[src/rtl/jtframe_lfbuf_memctl.sv]
// jtframe_lfbuf_memctl: SDRAM sequencer for the line frame buffer (dump/clear on ln_hs, row fetch on H-blank).
// Optional: JTFRAME_LFBUF_VBSKIP_EN suppresses row fetches during V-blank.
module jtframe_lfbuf_memctl #(
    parameter int          VW   = 8,
    parameter int          HW   = 9,
    parameter logic [HW-1:0] HMAX = 9'd255
) (
    input  logic             clk,
    input  logic             rst,
    input  logic [VW-1:0]    vrender_i,
    input  logic             lhbl_i,
    input  logic             lvbl_i,
    input  logic             frame_i,
    input  logic             ln_hs_i,
    input  logic [VW-1:0]    ln_v_i,
    output logic [HW-1:0]    fb_addr_o,
    input  logic [15:0]      fb_din_i,
    output logic             fb_clr_o,
    output logic             fb_done_o,
    output logic             line_o,
    output logic [HW-1:0]    rd_addr_o,
    output logic [15:0]      fb_dout_o,
    output logic             scr_we_o,
    output logic [VW+HW:0]   mem_addr_o,
    output logic             mem_rd_o,
    output logic             mem_wr_o,
    output logic [15:0]      mem_din_o,
    input  logic [15:0]      mem_dout_i,
    input  logic             mem_ack_i
);
    typedef enum logic [2:0] {IDLE, READ, WRITE, CLR, DONE} state_t;

    state_t          state_q;
    logic            pend_rd_q, pend_wr_q, first_q, hs_q, wait_q, lhbl_q, frame_q, line_q;
    logic [VW-1:0]   row_l_q;
    logic [HW-1:0]   col_q, fb_addr_q, rd_addr_q;
    logic            fb_clr_q, fb_done_q, scr_we_q, mem_rd_q, mem_wr_q;
    logic [15:0]     fb_dout_q, mem_din_q;
    logic [VW+HW:0]  mem_addr_q;
    logic            rd_set, hs_acc, last;
    logic [HW-1:0]   col_d;

`ifdef JTFRAME_LFBUF_VBSKIP_EN
    assign rd_set = lhbl_q & ~lhbl_i & lvbl_i;
`else
    logic unused_lvbl;
    assign unused_lvbl = lvbl_i;
    assign rd_set = lhbl_q & ~lhbl_i;
`endif
    // a second ln_hs before the dump of the previous one is accepted is dropped
    assign hs_acc = ln_hs_i & ~pend_wr_q & ~hs_q;
    assign last   = col_q == HMAX;
    assign col_d  = col_q + HW'(1);

    always_ff @(posedge clk or posedge rst) begin
        if (rst) begin
            state_q    <= IDLE;
            pend_rd_q  <= 1'b0;
            pend_wr_q  <= 1'b0;
            first_q    <= 1'b1;
            hs_q       <= 1'b0;
            wait_q     <= 1'b0;
            lhbl_q     <= 1'b0;
            frame_q    <= 1'b0;
            line_q     <= 1'b0;
            row_l_q    <= '0;
            col_q      <= '0;
            fb_addr_q  <= '0;
            rd_addr_q  <= '0;
            fb_clr_q   <= 1'b0;
            fb_done_q  <= 1'b0;
            scr_we_q   <= 1'b0;
            mem_rd_q   <= 1'b0;
            mem_wr_q   <= 1'b0;
            fb_dout_q  <= '0;
            mem_din_q  <= '0;
            mem_addr_q <= '0;
        end else begin
            lhbl_q    <= lhbl_i;
            frame_q   <= frame_i;
            hs_q      <= hs_acc;
            scr_we_q  <= 1'b0;
            fb_done_q <= 1'b0;
            if (hs_acc) line_q <= ~line_q;
            if (hs_q) pend_wr_q <= 1'b1;
            case (state_q)
                IDLE: if (pend_rd_q) begin
                    state_q    <= READ;
                    col_q      <= '0;
                    mem_rd_q   <= 1'b1;
                    mem_addr_q <= {~frame_i, vrender_i, {HW{1'b0}}};
                end else if (pend_wr_q) begin
                    state_q   <= first_q ? CLR : WRITE;
                    fb_clr_q  <= first_q;
                    col_q     <= '0;
                    fb_addr_q <= '0;
                    wait_q    <= 1'b0;
                end
                READ: if (mem_ack_i) begin
                    fb_dout_q <= mem_dout_i;
                    rd_addr_q <= col_q;
                    scr_we_q  <= 1'b1;
                    if (last) begin
                        mem_rd_q  <= 1'b0;
                        pend_rd_q <= 1'b0;
                        state_q   <= IDLE;
                    end else begin
                        col_q      <= col_d;
                        mem_addr_q <= {~frame_i, vrender_i, col_d};
                    end
                end
                // fb_din trails fb_addr by a cycle, so each word waits before requesting
                WRITE: if (mem_wr_q) begin
                    if (mem_ack_i) begin
                        mem_wr_q  <= 1'b0;
                        wait_q    <= 1'b0;
                        col_q     <= last ? '0 : col_d;
                        fb_addr_q <= last ? '0 : col_d;
                        fb_clr_q  <= last;
                        if (last) state_q <= CLR;
                    end
                end else if (wait_q) begin
                    mem_wr_q   <= 1'b1;
                    mem_din_q  <= fb_din_i;
                    mem_addr_q <= {frame_i, row_l_q, col_q};
                    wait_q     <= 1'b0;
                end else begin
                    wait_q <= 1'b1;
                end
                CLR: if (last) begin
                    fb_clr_q  <= 1'b0;
                    fb_done_q <= 1'b1;
                    state_q   <= DONE;
                end else begin
                    col_q     <= col_d;
                    fb_addr_q <= col_d;
                end
                DONE: begin
                    pend_wr_q <= 1'b0;
                    first_q   <= 1'b0;
                    row_l_q   <= ln_v_i;
                    state_q   <= IDLE;
                end
                default: state_q <= IDLE;
            endcase
            // new events win over the clears done by the state machine above
            if (rd_set) pend_rd_q <= 1'b1;
            if (frame_q != frame_i) first_q <= 1'b1;
        end
    end

    assign fb_addr_o  = fb_addr_q;
    assign fb_clr_o   = fb_clr_q;
    assign fb_done_o  = fb_done_q;
    assign line_o     = line_q;
    assign rd_addr_o  = rd_addr_q;
    assign fb_dout_o  = fb_dout_q;
    assign scr_we_o   = scr_we_q;
    assign mem_addr_o = mem_addr_q;
    assign mem_rd_o   = mem_rd_q;
    assign mem_wr_o   = mem_wr_q;
    assign mem_din_o  = mem_din_q;
endmodule

[config.mk]
export PLATFORM = asap7
export DESIGN_NAME = jtframe_lfbuf_memctl
export DESIGN_NICKNAME = d
export VERILOG_FILES = /design/src/rtl/jtframe_lfbuf_memctl.sv
export SDC_FILE = /design/constraint.sdc
export NUM_CORES = 1
export LEC_CHECK = 0
export BUFFER_PORTS_ARGS = -buffer_cell BUFx2_ASAP7_75t_R
export CORE_MARGIN = 3
export CORE_UTILIZATION = 57
export CORNER = TC
export CTS_BUF_LIST = BUFx8_ASAP7_75t_R
export DETAILED_ROUTE_END_ITERATION = 7
export PLACE_DENSITY_LB_ADDON = 0.05
export REMOVE_ABC_BUFFERS = 1
export SLEW_MARGIN = 10
export SYNTH_ARGS = -nofsm -noshare
export SYNTH_HDL_FRONTEND = slang
export SYNTH_SLANG_ARGS = --single-unit
[constraint.sdc]
# times in ps, capacitances in fF
create_clock -name clk -period 580 [get_ports clk]
set_clock_uncertainty 20 [all_clocks]
set_input_delay 87 -clock clk [delete_from_list [all_inputs] [get_ports clk]]
set_output_delay 87 -clock clk [all_outputs]
set_load 0.5 [all_outputs]
[asap7_excerpts/config.mk]
# Some lines of asap7/config.mk
# A value set with ?= is a default, which the design's own settings replace.
export DONT_USE_CELLS          = *x1p*_ASAP7* *xp*_ASAP7*
export DONT_USE_CELLS          += SDF* ICG*
export IO_PLACER_H             ?= M4
export IO_PLACER_V             ?= M5
export PLACE_DENSITY ?= 0.60
export MIN_ROUTING_LAYER       ?= M2
export MIN_CLK_ROUTING_LAYER   ?= M4
export MAX_ROUTING_LAYER       ?= M7
[asap7_excerpts/tech.lef]
# Some lines of asap7/lef/asap7_tech_1x_201209.lef
LAYER M1
  TYPE ROUTING ;
  DIRECTION VERTICAL ;
  PITCH 0.036 ;
  WIDTH 0.018 ;
END M1
LAYER M2
  TYPE ROUTING ;
  DIRECTION HORIZONTAL ;
  WIDTH 0.018 ;
  PITCH 0.045 0.036 ;
END M2
LAYER M3
  TYPE ROUTING ;
  DIRECTION VERTICAL ;
  PITCH 0.036 ;
  WIDTH 0.018 ;
END M3
LAYER M4
  TYPE ROUTING ;
  DIRECTION HORIZONTAL ;
  PITCH 0.048 ;
  WIDTH 0.024 ;
END M4
LAYER M5
  TYPE ROUTING ;
  DIRECTION VERTICAL ;
  PITCH 0.048 ;
  WIDTH 0.024 ;
END M5
LAYER M6
  TYPE ROUTING ;
  DIRECTION HORIZONTAL ;
  PITCH 0.064 ;
  WIDTH 0.032 ;
END M6
LAYER M7
  TYPE ROUTING ;
  DIRECTION VERTICAL ;
  PITCH 0.064 ;
  WIDTH 0.032 ;
  TYPE ROUTING ;
  DIRECTION VERTICAL ;
END M7
# Some lines of asap7/lef/asap7sc7p5t_28_R_1x_220121a.lef
SITE asap7sc7p5t
  CLASS CORE ;
  SIZE 0.054 BY 0.270 ;
END asap7sc7p5t
[asap7_excerpts/setRC.tcl]
# Some lines of asap7/setRC.tcl
# Resistance in kohm and capacitance in fF, per um of wire. Final timing uses extracted values instead.
set_layer_rc -layer M2 -resistance 4.62311E-02 -capacitance 1.84542E-01
set_layer_rc -layer M3 -resistance 3.63251E-02 -capacitance 1.53955E-01
set_layer_rc -layer M4 -resistance 2.03083E-02 -capacitance 1.89434E-01
set_layer_rc -layer M5 -resistance 1.93005E-02 -capacitance 1.71593E-01
set_layer_rc -layer M6 -resistance 1.18619E-02 -capacitance 1.76146E-01
set_layer_rc -layer M7 -resistance 1.25311E-02 -capacitance 1.47030E-01
set_wire_rc -signal -resistance 3.23151E-02 -capacitance 1.73323E-01
set_wire_rc -clock -resistance 5.13971E-02 -capacitance 1.44549E-01
[asap7_excerpts/cells.lib]
/* An excerpt, not the whole library; the values are those that the flow read. It holds, for a
   selection of cell families, the type with the most instances after synthesis (run 1). Some cells
   of the worst setup path after synthesis (run 1) are included. Delay tables are given for some
   arcs of that path. Where several tables fit an arc's edges, the slowest sets its delay; tables
   that set no delay on this path are left out. The other tables are samples, cut to their first
   index points. Units and nominal conditions, the same in each file, are given once. Other cells,
   attributes and tables are omitted. */
/* asap7/lib/NLDM/asap7sc7p5t_AO_RVT_TT_nldm_211120.lib.gz */
library (asap7sc7p5t_AO_RVT_TT_nldm_211120) {
  delay_model : table_lookup;
  capacitive_load_unit (1,ff);
  leakage_power_unit : "1pW";
  time_unit : "1ps";
  voltage_unit : "1V";
  nom_temperature : 25;
  nom_voltage : 0.7;
  operating_conditions (PVT_0P7V_25C) {
    process : 1;
    temperature : 25;
    voltage : 0.7;
  }
  lu_table_template (delay_template_7x7_x1) {
    variable_1 : input_net_transition;
    variable_2 : total_output_net_capacitance;
  }
  cell (AO21x1_ASAP7_75t_R) {
    area : 0.08748;
    leakage_power () {
      value : 121.333;
    }
    pin (Y) {
      direction : output;
      function : "(A1 * A2) + (B)";
      max_capacitance : 46.08;
    }
    pin (A1) {
      direction : input;
      capacitance : 0.556025;
      rise_capacitance : 0.556025;
      fall_capacitance : 0.547479;
    }
    pin (A2) {
      direction : input;
      capacitance : 0.57002;
      rise_capacitance : 0.57002;
      fall_capacitance : 0.56961;
    }
    pin (B) {
      direction : input;
      capacitance : 0.570737;
      rise_capacitance : 0.56451;
      fall_capacitance : 0.570737;
    }
  }
  cell (AO32x1_ASAP7_75t_R) {
    area : 0.11664;
    pin (Y) {
      direction : output;
      function : "(A1 * A2 * A3) + (B1 * B2)";
      max_capacitance : 46.08;
      timing () {
        related_pin : "B2";
        timing_sense : positive_unate;
        timing_type : combinational;
        when : "(A1 * A2 * !A3 * B1)";
        cell_fall (delay_template_7x7_x1) {
          index_1 ("5, 10, 20, 40, 80, 160, 320");
          index_2 ("0.72, 1.44, 2.88, 5.76, 11.52, 23.04, 46.08");
          values ( \
            "28.6414, 32.1138, 37.8189, 47.9293, 66.9643, 104.47, 179.219", \
            "30.1156, 33.5554, 39.3002, 49.4119, 68.4607, 105.965, 180.709", \
            "33.2229, 36.674, 42.4203, 52.5362, 71.5916, 109.096, 183.842", \
            "39.9461, 43.3726, 49.0534, 59.1734, 78.2181, 115.872, 190.66", \
            "50.4957, 54.0789, 59.9795, 70.2046, 89.2838, 126.811, 201.546", \
            "65.193, 69.0687, 75.1756, 85.5626, 104.737, 142.461, 217.266", \
            "85.2329, 89.6443, 96.2307, 106.996, 126.301, 163.885, 239.143" \
          );
        }
      }
    }
    pin (A1) {
      direction : input;
      capacitance : 0.502399;
      rise_capacitance : 0.498511;
      fall_capacitance : 0.502399;
    }
    pin (A2) {
      direction : input;
      capacitance : 0.416872;
      rise_capacitance : 0.416872;
      fall_capacitance : 0.413182;
    }
    pin (A3) {
      direction : input;
      capacitance : 0.465327;
      rise_capacitance : 0.465327;
      fall_capacitance : 0.461051;
    }
    pin (B1) {
      direction : input;
      capacitance : 0.443051;
      rise_capacitance : 0.443051;
      fall_capacitance : 0.443037;
    }
    pin (B2) {
      direction : input;
      capacitance : 0.401133;
      rise_capacitance : 0.401133;
      fall_capacitance : 0.395474;
    }
  }
}
/* asap7/lib/NLDM/asap7sc7p5t_INVBUF_RVT_TT_nldm_220122.lib.gz */
library (asap7sc7p5t_INVBUF_RVT_TT_nldm_211120) {
  lu_table_template (delay_template_7x7_x1) {
    variable_1 : input_net_transition;
    variable_2 : total_output_net_capacitance;
  }
  cell (BUFx2_ASAP7_75t_R) {
    area : 0.0729;
    pin (Y) {
      direction : output;
      function : "A";
      max_capacitance : 92.16;
      timing () {
        related_pin : "A";
        timing_sense : positive_unate;
        timing_type : combinational;
        cell_fall (delay_template_7x7_x1) {
          index_1 ("5, 10, 20, 40, 80, 160, 320");
          index_2 ("1.44, 2.88, 5.76, 11.52, 23.04, 46.08, 92.16");
          values ( \
            "18.469, 21.5177, 26.7805, 36.4587, 55.2937, 92.8053, 167.651", \
            "20.1543, 23.2247, 28.4881, 38.1668, 57.0363, 94.5265, 169.396", \
            "23.8343, 26.8191, 32.0155, 41.7962, 60.6564, 98.2173, 173.081", \
            "30.2713, 33.4216, 38.7057, 48.4234, 67.1997, 104.667, 179.54", \
            "39.1506, 42.5447, 48.1008, 57.9234, 76.8625, 114.324, 189.127", \
            "51.4428, 55.2048, 61.1634, 71.2342, 90.1515, 127.804, 202.553", \
            "67.8243, 72.1925, 78.8022, 89.4095, 108.375, 145.638, 220.33" \
          );
        }
      }
    }
    pin (A) {
      direction : input;
      capacitance : 0.534279;
      rise_capacitance : 0.534279;
      fall_capacitance : 0.53423;
    }
  }
  cell (INVx1_ASAP7_75t_R) {
    area : 0.04374;
    leakage_power () {
      value : 51.1588;
    }
    pin (Y) {
      direction : output;
      function : "!A";
      max_capacitance : 46.08;
    }
    pin (A) {
      direction : input;
      capacitance : 0.619928;
      rise_capacitance : 0.619928;
      fall_capacitance : 0.619647;
    }
  }
}
/* asap7/lib/NLDM/asap7sc7p5t_OA_RVT_TT_nldm_211120.lib.gz */
library (asap7sc7p5t_OA_RVT_TT_nldm_211120) {
  power_lut_template (power_template_7x7_x1) {
    variable_1 : input_transition_time;
    variable_2 : total_output_net_capacitance;
  }
  cell (OA21x2_ASAP7_75t_R) {
    area : 0.10206;
    leakage_power () {
      value : 177.822;
    }
    pin (Y) {
      direction : output;
      function : "(A1 * B) + (A2 * B)";
      max_capacitance : 92.16;
      internal_power () {
        related_pin : "B";
        when : "(!A1 * A2)";
        rise_power (power_template_7x7_x1) {
          index_1 ("5, 10");
          index_2 ("1.44, 2.88");
          values ( \
            "0.171632, 0.179926", \
            "0.167973, 0.176017" \
          );
        }
      }
    }
    pin (A1) {
      direction : input;
      capacitance : 0.554684;
      rise_capacitance : 0.547145;
      fall_capacitance : 0.554684;
    }
    pin (A2) {
      direction : input;
      capacitance : 0.584891;
      rise_capacitance : 0.583924;
      fall_capacitance : 0.584891;
    }
    pin (B) {
      direction : input;
      capacitance : 0.572654;
      rise_capacitance : 0.572654;
      fall_capacitance : 0.565111;
    }
  }
}
/* asap7/lib/NLDM/asap7sc7p5t_SEQ_RVT_TT_nldm_220123.lib */
library (asap7sc7p5t_SEQ_RVT_TT_nldm_220123) {
  power_lut_template (passive_power_template_7x1) {
    variable_1 : input_transition_time;
  }
  cell (DFFASRHQNx1_ASAP7_75t_R) {
    area : 0.37908;
    leakage_power () {
      value : 288.555;
    }
    pin (QN) {
      direction : output;
      function : "IQN";
      max_capacitance : 46.08;
    }
    pin (CLK) {
      direction : input;
      capacitance : 0.462899;
      rise_capacitance : 0.462899;
      fall_capacitance : 0.461096;
      internal_power () {
        when : "(!D * !RESETN * !SETN * !QN)";
        rise_power (passive_power_template_7x1) {
          index_1 ("5, 10");
          values ( \
            "0.267014, 0.264108" \
          );
        }
      }
    }
    pin (D) {
      direction : input;
      capacitance : 0.561679;
      rise_capacitance : 0.561679;
      fall_capacitance : 0.558755;
    }
    pin (RESETN) {
      direction : input;
      capacitance : 0.73979;
      rise_capacitance : 0.73979;
      fall_capacitance : 0.737324;
    }
    pin (SETN) {
      direction : input;
      capacitance : 1.07945;
      rise_capacitance : 1.07724;
      fall_capacitance : 1.07945;
    }
    ff (IQN,IQNN) {
      clear : "!SETN";
      clocked_on : "CLK";
      next_state : "!D";
      preset : "!RESETN";
    }
  }
}
/* asap7/lib/NLDM/asap7sc7p5t_SIMPLE_RVT_TT_nldm_211120.lib.gz */
library (asap7sc7p5t_SIMPLE_RVT_TT_nldm_211120) {
  lu_table_template (delay_template_7x7_x1) {
    variable_1 : input_net_transition;
    variable_2 : total_output_net_capacitance;
  }
  cell (NAND2x1_ASAP7_75t_R) {
    area : 0.08748;
    leakage_power () {
      value : 91.2355;
    }
    pin (Y) {
      direction : output;
      function : "(!A) + (!B)";
      max_capacitance : 46.08;
      timing () {
        related_pin : "B";
        timing_sense : negative_unate;
        timing_type : combinational;
        cell_rise (delay_template_7x7_x1) {
          index_1 ("5, 10, 20, 40, 80, 160, 320");
          index_2 ("0.72, 1.44, 2.88, 5.76, 11.52, 23.04, 46.08");
          values ( \
            "8.419, 11.4826, 17.3441, 28.825, 51.5979, 97.0323, 187.847", \
            "10.162, 13.1686, 19.0423, 30.5922, 53.3917, 98.8044, 189.635", \
            "13.3084, 16.7799, 22.6515, 34.1504, 57.0868, 102.469, 193.251", \
            "17.7759, 22.5123, 29.8862, 41.8162, 64.6018, 110.272, 200.694", \
            "24.1527, 30.6965, 40.686, 55.8825, 79.3889, 124.63, 215.237", \
            "33.4962, 42.2914, 56.0224, 77.1194, 108.249, 155.287, 246.146", \
            "47.5216, 58.9688, 78.0247, 106.629, 149.89, 212.137, 307.112" \
          );
        }
      }
    }
    pin (A) {
      direction : input;
      capacitance : 0.990183;
      rise_capacitance : 0.990183;
      fall_capacitance : 0.953971;
    }
    pin (B) {
      direction : input;
      capacitance : 0.990331;
      rise_capacitance : 0.988843;
      fall_capacitance : 0.990331;
    }
  }
}
# ---- Word level (Yosys, flattened, before mapping)
# Cells that the tools add are included.
dict set report word_totals {
  regBits 101
  elab_cells 128
  in_bits 55
  output_inout_bits 74
}
dict set report classes {
  addsub 1
  eq_ne 21
  n_reduce_logical 21
  muxes 55
  bitwise_logic 9
}
# operator n
set ops {}
lappend ops {{$mux W18} 5}
lappend ops {{$mux W9} 9}
lappend ops {{$pmux W18 S3} 1}
lappend ops {{$pmux W9 S4} 1}
lappend ops {{$pmux W9 S3} 1}
lappend ops {{$mux W1} 26}
lappend ops {{$ne A2 B2 Y1 const B} 13}
lappend ops {{$mux W3} 8}
lappend ops {{$reduce_and A6 Y1} 3}
lappend ops {{$reduce_bool A2 Y1} 7}
lappend ops {{$pmux W3 S4} 1}
lappend ops {{$add A9 B1 Y9 const B} 1}
lappend ops {{$eq A9 B8 Y1 const B} 1}
lappend ops {{$reduce_and A4 Y1} 2}
lappend ops {{$reduce_and A7 Y1} 1}
lappend ops {{$eq A3 B2 Y1 const B} 2}
lappend ops {{$ne A3 B3 Y1 const B} 2}
lappend ops {{$not A1 Y1} 6}
lappend ops {{$reduce_and A3 Y1} 2}
lappend ops {{$reduce_bool A3 Y1} 2}
lappend ops {{$reduce_and A5 Y1} 1}
lappend ops {{$pmux W1 S2} 2}
lappend ops {{$reduce_bool A4 Y1} 1}
lappend ops {{$and A1 B1 Y1} 3}
lappend ops {{6 further kinds} 6}

# ---- Depth between registers and ports, before layout
# Gate-level depths: netlist (run 1).
dict set report logic_depth {
  depth_word 5
  depth_mapped 9
  mapped_depth_nobuf 6
}

# ---- Worst setup path before layout (run 1)
# Ideal clock, no wire load.
dict set report synth_path {
  path_type {reg-to-reg}
  startpoint {register state_q[0]}
  endpoint {register mem_addr_q[0], in the netlist mem_addr_o[0]}
  required_ps 541.2
  path_stages_with_launch 8
  arrival_time_ps 304.3
  setup_slack_ps 236.8
  setup_time_ps 18.8
  path_buffers 2
  path_cell_list {DFFASRHQNx1 > NAND2x1 > NOR2x1 > AO32x1 > BUFx2 > NOR2x2 > BUFx3 > OA21x2}
}
dict set report synth_between {
  elab_chain_len 3
  elab_cells_between_ends 11
  cone_classes {7 x eq/ne; 1 x mux; 3 x reduce/logical}
}
# item line_no
set synth_lines {}
lappend synth_lines {{start, declared} 33} ;# state_t state_q;
lappend synth_lines {{start signal, assigned} 93} ;# state_q <= first_q ? CLR : WRITE;
lappend synth_lines {{$eq A3 B1 Y1, or another cell as far along} 86} ;# case (state_q)
lappend synth_lines {{$ne A2 B2 Y1 (no source line) or $reduce_bool A3 Y1 (tied branches)} -}
lappend synth_lines {{$reduce_and A6 Y1 (no source line)} -}
lappend synth_lines {{end signal, assigned} 91} ;# mem_addr_q <= {~frame_i, vrender_i, {HW{1'b0}}};
lappend synth_lines {{end signal, assigned} 109} ;# mem_addr_q <= {~frame_i, vrender_i, col_d};
lappend synth_lines {{end signal, assigned} 125} ;# mem_addr_q <= {frame_i, row_l_q, col_q};
lappend synth_lines {{end, declared} 39} ;# logic [VW+HW:0] mem_addr_q;
# Parallel ways exist; a longest one is shown, timed or not.
# A chain may end at the register's enable or synchronous reset.

# ---- Final worst setup path (run 1)
# Ends and elaborated chain as after synthesis.

# ---- Use of the excerpt's cells after synthesis (run 1)
# cell n area_um2
set synth_cell_usage {}
lappend synth_cell_usage {DFFASRHQNx1 101 38.287}
lappend synth_cell_usage {INVx1 95 4.155}
lappend synth_cell_usage {OA21x2 75 7.654}
lappend synth_cell_usage {AO21x1 46 4.024}
lappend synth_cell_usage {NAND2x1 35 3.062}
lappend synth_cell_usage {BUFx2 21 1.531}
lappend synth_cell_usage {AO32x1 4 0.467}
lappend synth_cell_usage {{other types (34)} 139 15.353}
lappend synth_cell_usage {total 516 74.533}

# ---- Worst setup path after synthesis (run 1), arc by arc
# Ideal clock, no wire load.
dict set report synth_launch {
  path_type {reg-to-reg}
  launch_clk_at_ps 0.0
}
# cell pins edges in_slew_ps load_fF cell_delay_ps
set synth_path_arcs {}
lappend synth_path_arcs {DFFASRHQNx1 {CLK -> QN} {rise -> fall} 0.0 3.62 69.0}
lappend synth_path_arcs {NAND2x1 {B -> Y} {fall -> rise} 42.9 4.32 36.7}
lappend synth_path_arcs {NOR2x1 {B -> Y} {rise -> fall} 48.9 6.59 41.9}
lappend synth_path_arcs {AO32x1 {B2 -> Y} {fall -> fall} 53.3 0.53 42.5}
lappend synth_path_arcs {BUFx2 {A -> Y} {fall -> fall} 11.4 7.20 31.4}
lappend synth_path_arcs {NOR2x2 {A -> Y} {fall -> rise} 28.4 5.30 23.4}
lappend synth_path_arcs {BUFx3 {A -> Y} {rise -> rise} 29.5 8.93 33.8}
lappend synth_path_arcs {OA21x2 {A2 -> Y} {rise -> rise} 30.4 0.56 25.6}
dict set report synth_path_end {
  arrival_time_ps 304.3
  required_ps 541.2
  setup_slack_ps 236.8
}

==> results of run 1 <==
[per-layer routing]
layer,wire (um),vias up
M6,0,0
M4,239,82
M1,-,2013
M3,782,389
M2,573,2925
M7,0,-
M5,130,0
[worst register-to-register path, delay by kind of cell, from the launching register on]
family	cells	stage delay, ps
AOI/OAI and AO/OA	2	145
and+or+nand+nor	3	181
DFF	1	106
[placed cells by master (no fill, tap or decap), drive strengths merged, types with 3 or more instances in the layout]
cell type	synthesis	routed
AOI21	11	11
DFFASRHQN	101	101
NOR3	3	3
BUF	29	141
AND3	13	13
AND4	7	7
AO21	46	46
OA211	5	5
OR2	5	5
OR4	13	13
TIEHI	1	101
AND2	18	18
NAND2	36	36
AO32	4	4
OR3	12	12
XNOR2	8	8
OA21	75	75
NOR2	14	14
INV	95	101
OAI21	5	5
[report_power, final]
part           switching, uW  total (uW)  internal, uW
registers               1.17         129           128
logic                   13.3        22.5          9.11
clock network           67.9         130          61.9
[cells by family after synthesis]
group | synth area share [%]
simple gates | 15.8
flops | 51.4
buf+inv | 9.08
other cells | 0.0587
compound gates | 21.8
xor+xnor | 1.94
[synthesized netlist by cell type]
library cell    n  area [um2]
INVx1          95        4.16
BUFx2          21        1.53
OA221x2         1       0.233
OR3x1          11       0.962
AO32x1          4       0.467
OR4x1          13        1.33
BUFx5           1       0.117
OR5x1           2       0.233
AOI22x1         2       0.292
AND4x2          2       0.233
AO21x1         46        4.02
AOI21x1        11        1.28
OA22x2          2       0.292
OA211x2         5       0.583
NOR2x2          1       0.146
BUFx4f          1       0.117
AO221x2         1       0.160
OR2x4           1       0.117
AND4x1          5       0.510
NAND2x1        35        3.06
NAND2x2         1       0.146
AND3x1         13        1.14
BUFx3           1      0.0875
OAI22x1         1       0.146
OR2x2           4       0.350
NOR2x1         13        1.14
BUFx6f          4       0.583
DFFASRHQNx1   101        38.3
AND2x2         18        1.57
OAI21x1         5       0.583
AO22x2          1       0.146
XOR2x2          1       0.160
XNOR2x2         8        1.28
AND5x1          2       0.233
OA21x2         75        7.65
TIEHIx1         1      0.0437
BUFx8           1       0.175
NOR3x1          3       0.481
OR3x2           1       0.102
AO211x2         1       0.233
AO221x1         1       0.146
[worst max-delay path by stage]
stage,from,to,slack (ps),depth (start not counted)
2_1_floorplan,rst,first_q,88,1
3_3_place_gp,state_q[0],mem_addr_o[12],128,5
3_5_place_dp,state_q[2],mem_addr_o[0],121,5
4_1_cts,state_q[0],mem_addr_o[0],116,5
5_1_grt,state_q[2],mem_addr_o[0],98,5
6_report,state_q[0],mem_addr_o[0],110,5
[stage by stage]
| stage | setup slack (ps) | total power, uW |
|---|---|---|
| after floorplan | 87.9 | 145 |
| after global placement | 128 | 155 |
| after detailed placement | 121 | 155 |
| after CTS | 116 | 283 |
| after global routing | 97.7 | 291 |
| final | 110 | 281 |
[sequential cells by signal, indices dropped and copies added (netlist names), 3 cells and up]
name        cells
mem_addr_o     18
fb_dout_o      16
mem_din_o      16
col_q           9
fb_addr_o       9
rd_addr_o       9
row_l_q         8
state_q         3
[layout make-up]
class / count / area [um2] / area share, %
multi-input cells: 290 / 29.4 / 32.5
inverters: 95 / 4.18 / 4.62
clock inverters: 6 / 0.379 / 0.419
repair buffers: 131 / 9.67 / 10.7
flip-flops and latches: 101 / 38.3 / 42.3
tie cells: 101 / 4.42 / 4.88
well taps: 82 / 2.39 / 2.64
clock buffers: 10 / 1.75 / 1.93
==> qor.csv, run 1 <==
stage,metric,value,unit
setup_path,reg2reg path depth,5,
timing,Worst Tran Pin Value,196,ps
clock_network,CTS Buf Count,9,
clock_network,htree depth,3,
timing,final setup TNS,0,ps
global_routing,global-route usage over all layers,6.78,%
placement,dpl cell area,88.4,um2
setup_path,CP Buf/Inv Count,0,
synthesis,Mean Syn Cell Area,0.144,um2
floorplanning,Die Ht,17.4,um
synthesis,"Seq/Total Area, Yosys",51.4,%
clock_network,post_cts resized,0,
floorplanning,std cell rows,41,
synthesis,Synth cell types,41,
setup_path,Worst R2R Setup Slack,110,ps
setup_path,"Max FO, Critical Path",19,
power,leakage power,0.0769,uW
clock_network,Sink Count,101,
worst_hold_path,Hold Path Origin,lhbl_i,
clock_network,root buf cell,BUFx8,
clock_network,CTS tree,built,
cells_and_area,Filler Cells Inserted,675,
drt,Starting DRT DRC Count,159,
synthesis,Post-Syn Instances,516,
cells_and_area,Layout Nets,784,
global_routing,largest net degree at the start of global routing,66,
synthesis,synth warn,1,
global_routing,GR Util M3,12.6,%
global_routing,grt total ovfl,0,
synthesis,"flops & latches, synth",101,
cells_and_area,n_diodes,0,
setup_path,Critical Path End Type,flop,
setup_path,launching point of the worst reg2reg path,state_q[0],
cells_and_area,area growth from synthesis to layout,21.4,%
power,VDD IR max,0.00162,V
timing,Tmin final,470,ps
setup_path,worst path required time,597,ps
placement,placed cell count,800,
worst_hold_path,Hold/Removal Path Class,input pin to flop,
drt,drt drc,0,
setup_path,cells along the critical path,NAND2x1 > NOR2x1 > AO32x1 > NOR2x2 > OA21x2,
setup_path,Top Family by Delay on Critical Path,simple AND/OR/NAND/NOR gates,
cells_and_area,cell area after layout,90.5,um2
global_routing,GR Util M2,14.1,%
setup_path,reg2reg end,mem_addr_o[0],
worst_hold_path,cell count of the worst hold path,1,
clock_network,Clock Tree Buf Depth,2,
floorplanning,Die Area,304,um2
floorplanning,initial core utilization,59.1,%
global_routing,first-pass GRT wire length,2.63,mm
global_routing,busiest grt layer,M2,
timing,final hold violations,0,
drt,1st-pass router iterations,4,
cells_and_area,fin cells,816,
placement,DP HPWL,1.33,mm
drt,Final ANT Viol Nets,0,
setup_path,CP peak stage delay,106,ps
drt,wire length per cell,2.11,um
flow_run,max-cap violations,0,
floorplanning,core area,126,um2
cells_and_area,share of post-route cells with drive strength above 1,36.5,%
clock_network,"Clk Latency, worst-skew pair",55,ps
setup_path,Worst Path Arrival,487,ps
timing,final worst path period share,81.1,%
timing,Final Max Tran Viols,0,
floorplanning,Chip Width,17.4,um
timing,Hold WS,14.1,ps
power,Cell Pwr Density,3110,mW/mm2
setup_path,critical path's slowest cell,DFFASRHQNx1,
clock_network,Post-CTS Hold Fix Bufs,0,
drt,routed vias,5409,
clock_network,Clock transition at path regs,18,ps
floorplanning,I/O pin cnt,129,
worst_hold_path,hold endpoint,lhbl_q,
global_routing,GR Layer Usage M4,3.19,%
placement,GP Congestion,0.555,
timing,final setup fails,0,
global_routing,vias in the first global route,4910,
drt,vias per std cell,6.63,
clock_network,Setup Buffers After CTS,0,
drt,Routed Wire Length,1.73,mm
placement,# port buffers,127,
cells_and_area,Util after Layout,71.8,%
synthesis,mapped cell area,74.5,um2
setup_path,kind of critical path,flop to flop,
run_status,status,"finished, final reports clean",
timing,RSZ-0062 raised after global routing,no,
timing,Worst slew margin,38.7,%
timing,Fmax achieved,2.13,GHz
setup_path,nature of the critical path startpoint,flop,
Power figures use the tool's default switching activity.
==> run 2, diff against run 1 <==
==> constraint.sdc (replaced) <==
# times in ps, capacitances in fF
create_clock -name clk -period 460 [get_ports clk]
set_clock_uncertainty 20 [all_clocks]
set_input_delay 69 -clock clk [delete_from_list [all_inputs] [get_ports clk]]
set_output_delay 69 -clock clk [all_outputs]
set_load 0.5 [all_outputs]
==> qor.csv, run 2 (synthesis gave the netlist of run 1 again) <==
stage,metric,value,unit
drt,Starting DRT DRC Count,92,
setup_path,cells along the critical path,OR5x1 > NOR3x1 > OA21x2 > NOR2x2 > OA21x2,
global_routing,vias in the first global route,5039,
placement,DP HPWL,1.36,mm
setup_path,kind of critical path,flop to flop,
worst_hold_path,Hold/Removal Path Class,input pin to flop,
cells_and_area,"commonest non-fill, non-tap cell in the layout",BUFx2,
clock_network,post_cts resized,0,
cells_and_area,most frequent cells in the layout,"BUFx2 (129), DFFASRHQNx1 (101), TIEHIx1 (101), INVx1 (94), OA21x2 (75)",
floorplanning,Die Ht,17.4,um
global_routing,global-route usage over all layers,7.03,%
clock_network,Sink Count,101,
setup_path,"Max FO, Critical Path",19,
clock_network,CTS tree,built,
cells_and_area,Filler Cells Inserted,672,
floorplanning,initial core utilization,59.1,%
timing,Final Max Tran Viols,0,
placement,"worst slack, placed",71.4,ps
clock_network,Clock transition at path regs,20,ps
drt,Routed Wire Length,1.77,mm
timing,Tmin final,402,ps
setup_path,Worst setup startpoint,col_q[1],
timing,Worst slew margin,36.5,%
drt,vias per std cell,6.58,
power,Cell Pwr Density,3930,mW/mm2
flow_run,max-cap violations,0,
global_routing,largest net degree at the start of global routing,67,
clock_network,htree depth,3,
drt,routed vias,5445,
clock_network,"Clk Latency, worst-skew pair",56,ps
clock_network,root buf cell,BUFx8,
timing,final setup fails,0,
floorplanning,I/O pin cnt,129,
placement,GP Congestion,0.561,
timing,setup ws final,58.1,ps
worst_hold_path,Hold Path Origin,ln_hs_i,
timing,Worst Tran Pin Value,203,ps
cells_and_area,area growth from synthesis to layout,22.7,%
global_routing,first-pass GRT wire length,2.71,mm
setup_path,launching point of the worst reg2reg path,col_q[1],
drt,wire length per cell,2.14,um
global_routing,grt total ovfl,0,
clock_network,CTS Buf Count,9,
drt,drt drc,0,
timing,RSZ-0062 raised after global routing,no,
cells_and_area,Largest register FFs,18,
setup_path,CP most frequent cell,OA21x2,
setup_path,Worst Path Arrival,430,ps
cells_and_area,fin cells,827,
cells_and_area,Layout Nets,795,
floorplanning,Die Area,304,um2
drt,Final ANT Viol Nets,0,
placement,# port buffers,127,
drt,1st-pass router iterations,3,
floorplanning,std cell rows,41,
run_status,status,"finished, final reports clean",
timing,final hold violations,0,
setup_path,CP peak stage delay,85,ps
floorplanning,core area,126,um2
power,leakage power,0.0787,uW
timing,final worst path period share,87.4,%
setup_path,worst path required time,489,ps
timing,Fmax achieved,2.49,GHz
timing,Hold WS,11.6,ps
placement,placed cell count,809,
power,VDD IR max,0.00201,V
cells_and_area,share of post-route cells with drive strength above 1,37.9,%
power,Overall Power,359,uW
cells_and_area,n_diodes,0,
setup_path,Critical Path End Type,flop,
setup_path,critical path's slowest cell,OR5x1,
setup_path,nature of the critical path startpoint,flop,
floorplanning,Chip Width,17.4,um
clock_network,Clock Tree Buf Depth,2,
run 2: changes by cell type in the layout (fill, tap and decap cells not counted):
cell,previous run,this run
INVx3,2,4
INVx2,0,2
INVx1,97,94
BUFx3,3,13
BUFx6f,1,0
INVx4,2,0
BUFx2,127,129
INVx6,0,1
run 2: per-layer routing:
metal / part of all wire (%) / track usage [%] / up-vias / routed length, um
M2: 34 / 15.1 / 2940 / 610
M6: 0 / 0 / 0 / 0
M1: - / - / 2035 / -
M4: 13 / 2.77 / 90 / 224
M3: 45 / 12.9 / 378 / 794
M5: 7.9 / 3.84 / 2 / 139
M7: 0 / 0 / - / 0
run 2: where the power goes:
part	switching [uW]	leakage (uW)	internal (uW)
registers	1.46	0.0156	161
logic	17.0	0.0603	11.9
clock network	88.3	0.00287	79.3
run 2: path summary, 6_finish.rpt:
path	endpoint	slack [ps]	cells past startpoint
worst max register to register	mem_addr_o[9]	58	5
min in group asynchronous	mem_din_o[7]	34	2
worst min-delay path	hs_q	12	2
worst min register to register	pend_rd_q	32	1
worst max-delay path	mem_addr_o[9]	58	5
max in group asynchronous	fb_addr_o[6]	270	3
run 2: timing repair:
item,in CTS,in global routing
setup buffers,0,0
endpoints found under the hold margin,2,0
hold buffers,2,0
run 2: layout make-up:
class                   instances  area (um2)  share of cell area, %
clock buffers                  10        1.75                   1.91
clock inverters                 6       0.452                  0.494
inverters                      95        4.18                   4.58
multi-input cells             290        29.4                   32.2
flip-flops and latches        101        38.3                   41.9
well taps                      82        2.39                   2.61
tie cells                     101        4.42                   4.83
repair buffers                142        10.5                   11.5
run 2: worst max-delay path: cells and delay by family (launching register included):
family | cells | cell delay (ps)
compound gates | 2 | 104
flops | 1 | 82
simple gates | 3 | 182
run 2: metrics by stage:
stage / cell area (um2) / util, % / TNS, ps
floorplan: 76.3 / - / -19.4
global placement: 89.1 / 70.7 / 0
detailed placement: 89.1 / 70.7 / 0
CTS: 91.5 / 72.5 / 0
global route: 91.5 / 72.5 / 0
finish: 91.5 / 72.5 / 0
==> run 3, diff against run 2 <==
--- a/config.mk
+++ b/config.mk
@@ -7,9 +7,8 @@
 export LEC_CHECK = 0
 export BUFFER_PORTS_ARGS = -buffer_cell BUFx2_ASAP7_75t_R
 export CORE_MARGIN = 3
-export CORE_UTILIZATION = 57
+export CORE_UTILIZATION = 55
 export CORNER = TC
-export CTS_BUF_LIST = BUFx8_ASAP7_75t_R
 export DETAILED_ROUTE_END_ITERATION = 7
 export PLACE_DENSITY_LB_ADDON = 0.05
 export REMOVE_ABC_BUFFERS = 1
==> constraint.sdc (replaced) <==
# times in ps, capacitances in fF
create_clock -name clk -period 460 [get_ports clk]
set_clock_uncertainty 20 [all_clocks]
set_input_delay 69 -clock clk [delete_from_list [all_inputs] [get_ports clk]]
set_output_delay 69 -clock clk [all_outputs]
set_load 2 [all_outputs]
==> qor.csv, run 3 (synthesis gave the netlist of run 1 again) <==
stage,metric,value,unit
run_status,status,"finished, final reports clean",
setup_path,critical path's slowest cell,DFFASRHQNx1,
timing,final setup fails,0,
placement,"worst slack, placed",80.4,ps
setup_path,Worst R2R Setup Slack,66,ps
floorplanning,Die Area,311,um2
timing,setup ws final,66.3,ps
cells_and_area,Layout Nets,839,
clock_network,Clock Tree Buf Depth,2,
drt,Routed Wire Length,1.79,mm
flow_run,max-cap violations,0,
floorplanning,std cell rows,42,
timing,Tmin final,394,ps
power,VDD IR max,0.00209,V
global_routing,first-pass GRT wire length,2.70,mm
global_routing,global-route usage over all layers,6.87,%
clock_network,htree depth,3,
clock_network,CTS Buf Count,9,
placement,# port buffers,127,
setup_path,CP peak stage delay,83,ps
drt,1st-pass router iterations,3,
setup_path,cells along the critical path,OR5x1 > BUFx3 > NOR3x1 > OA21x2 > NOR2x2 > OA21x2,
setup_path,worst path required time,500,ps
power,Cell Pwr Density,3770,mW/mm2
setup_path,Top Family by Delay on Critical Path,simple AND/OR/NAND/NOR gates,
drt,wire length on M3,829,um
clock_network,"Clk Latency, worst-skew pair",66,ps
floorplanning,core area,132,um2
global_routing,largest net degree at the start of global routing,50,
cells_and_area,share of post-route cells with drive strength above 1,41.3,%
placement,DP HPWL,1.37,mm
setup_path,critical path depth,6,
drt,WL M2,599,um
drt,Final ANT Viol Nets,0,
clock_network,Sink Count,101,
floorplanning,Die Ht,17.6,um
drt,M4 WL,222,um
cells_and_area,"commonest non-fill, non-tap cell in the layout",BUFx2,
floorplanning,I/O pin cnt,129,
drt,vias per std cell,6.41,
drt,Starting DRT DRC Count,121,
cells_and_area,most frequent cells in the layout,"BUFx2 (174), DFFASRHQNx1 (101), TIEHIx1 (101), INVx1 (94), OA21x2 (75)",
timing,Fmax achieved,2.54,GHz
timing,final hold violations,0,
cells_and_area,area growth from synthesis to layout,26.9,%
setup_path,nature of the critical path startpoint,flop,
setup_path,Worst Path Arrival,434,ps
global_routing,grt total ovfl,0,
setup_path,kind of critical path,flop to flop,
clock_network,post_cts resized,0,
worst_hold_path,Hold/Removal Path Class,input pin to async pin,
timing,Final Max Tran Viols,0,
timing,final worst path period share,85.6,%
setup_path,reg2reg path depth,6,
clock_network,root buf cell,BUFx4,
floorplanning,Chip Width,17.6,um
setup_path,CP most frequent cell,OA21x2,
floorplanning,initial core utilization,56.6,%
drt,wire length per cell,2.05,um
setup_path,CP Buf/Inv Count,1,
clock_network,CTS tree,built,
timing,Worst slew margin,46.5,%
setup_path,"Max FO, Critical Path",19,
power,leakage power,0.0816,uW
timing,RSZ-0062 raised after global routing,no,
drt,drt drc,0,
placement,GP Congestion,0.548,
timing,Worst Tran Pin Value,171,ps
clock_network,Clock transition at path regs,28,ps
timing,final setup TNS,0,ps
global_routing,vias in the first global route,5132,
cells_and_area,n_diodes,0,
setup_path,Critical Path End Type,flop,
drt,routed vias,5596,
cells_and_area,Largest register FFs,18,
-- run 3: changes by cell type in the layout (fill, tap and decap cells not counted), sizes merged --
| cell | change |
|---|---|
| BUF | +49 |
| INV | -5 |
-- run 3: repair_timing --
item,CTS,global route
hold endpoints to repair,27,18
setup buffers,0,0
hold buffers,27,18
-- run 3: path summary, 6_finish.rpt --
path / from / endpoint
max in group asynchronous: rst / fb_dout_o[9]
worst max-delay path: col_q[1] / mem_addr_o[3]
worst min register to register: lhbl_q / pend_rd_q
worst max register to register: col_q[1] / mem_addr_o[3]
min in group clk: lhbl_i / pend_rd_q
worst min-delay path: rst / mem_din_o[6]
-- run 3: layer usage --
layer  share of wire, %  global-route usage [%]
M7                    0                       0
M4                   12                    2.73
M2                   33                    14.4
M3                   46                    12.9
M5                  7.8                    3.82
M6                    0                       0
-- run 3: area by class of cell --
class	instances	area (um2)
Sequential cell	101	38.3
Fill cell	697	37.1
Multi-Input combinational cell	290	29.4
Timing Repair Buffer	186	13.8
Tie cell	101	4.42
Inverter	95	4.18
Tap cell	84	2.45
Clock buffer	15	1.85
Clock inverter	1	0.102
-- run 3: per-stage QoR --
stage                     instance area [um2]  hold WS, ps  total power [uW]  util, %  std cells
after floorplan                          76.3         31.0               184        -        587
after global placement                   89.3         31.7               197     67.8        812
after detailed placement                 89.3         32.7               197     67.8        812
after CTS                                93.2        0.180               356     70.8        855
after global routing                     94.6        0.858               369     71.8        873
final                                    94.6         2.58               356     71.8        873
-- run 3: where the power goes --
part,internal (uW),switching [uW]
logic,16.7,19.6
registers,160,1.55
clock network,75.4,82.7
total,252,104
-- run 3: worst reg2reg max path, stage delays in order, from the launching register on --
cell and delay, ps:
DFFASRHQNx1 83, OR5x1 60, BUFx3 31, NOR3x1 28, OA21x2 61, NOR2x2 59
OA21x2 47
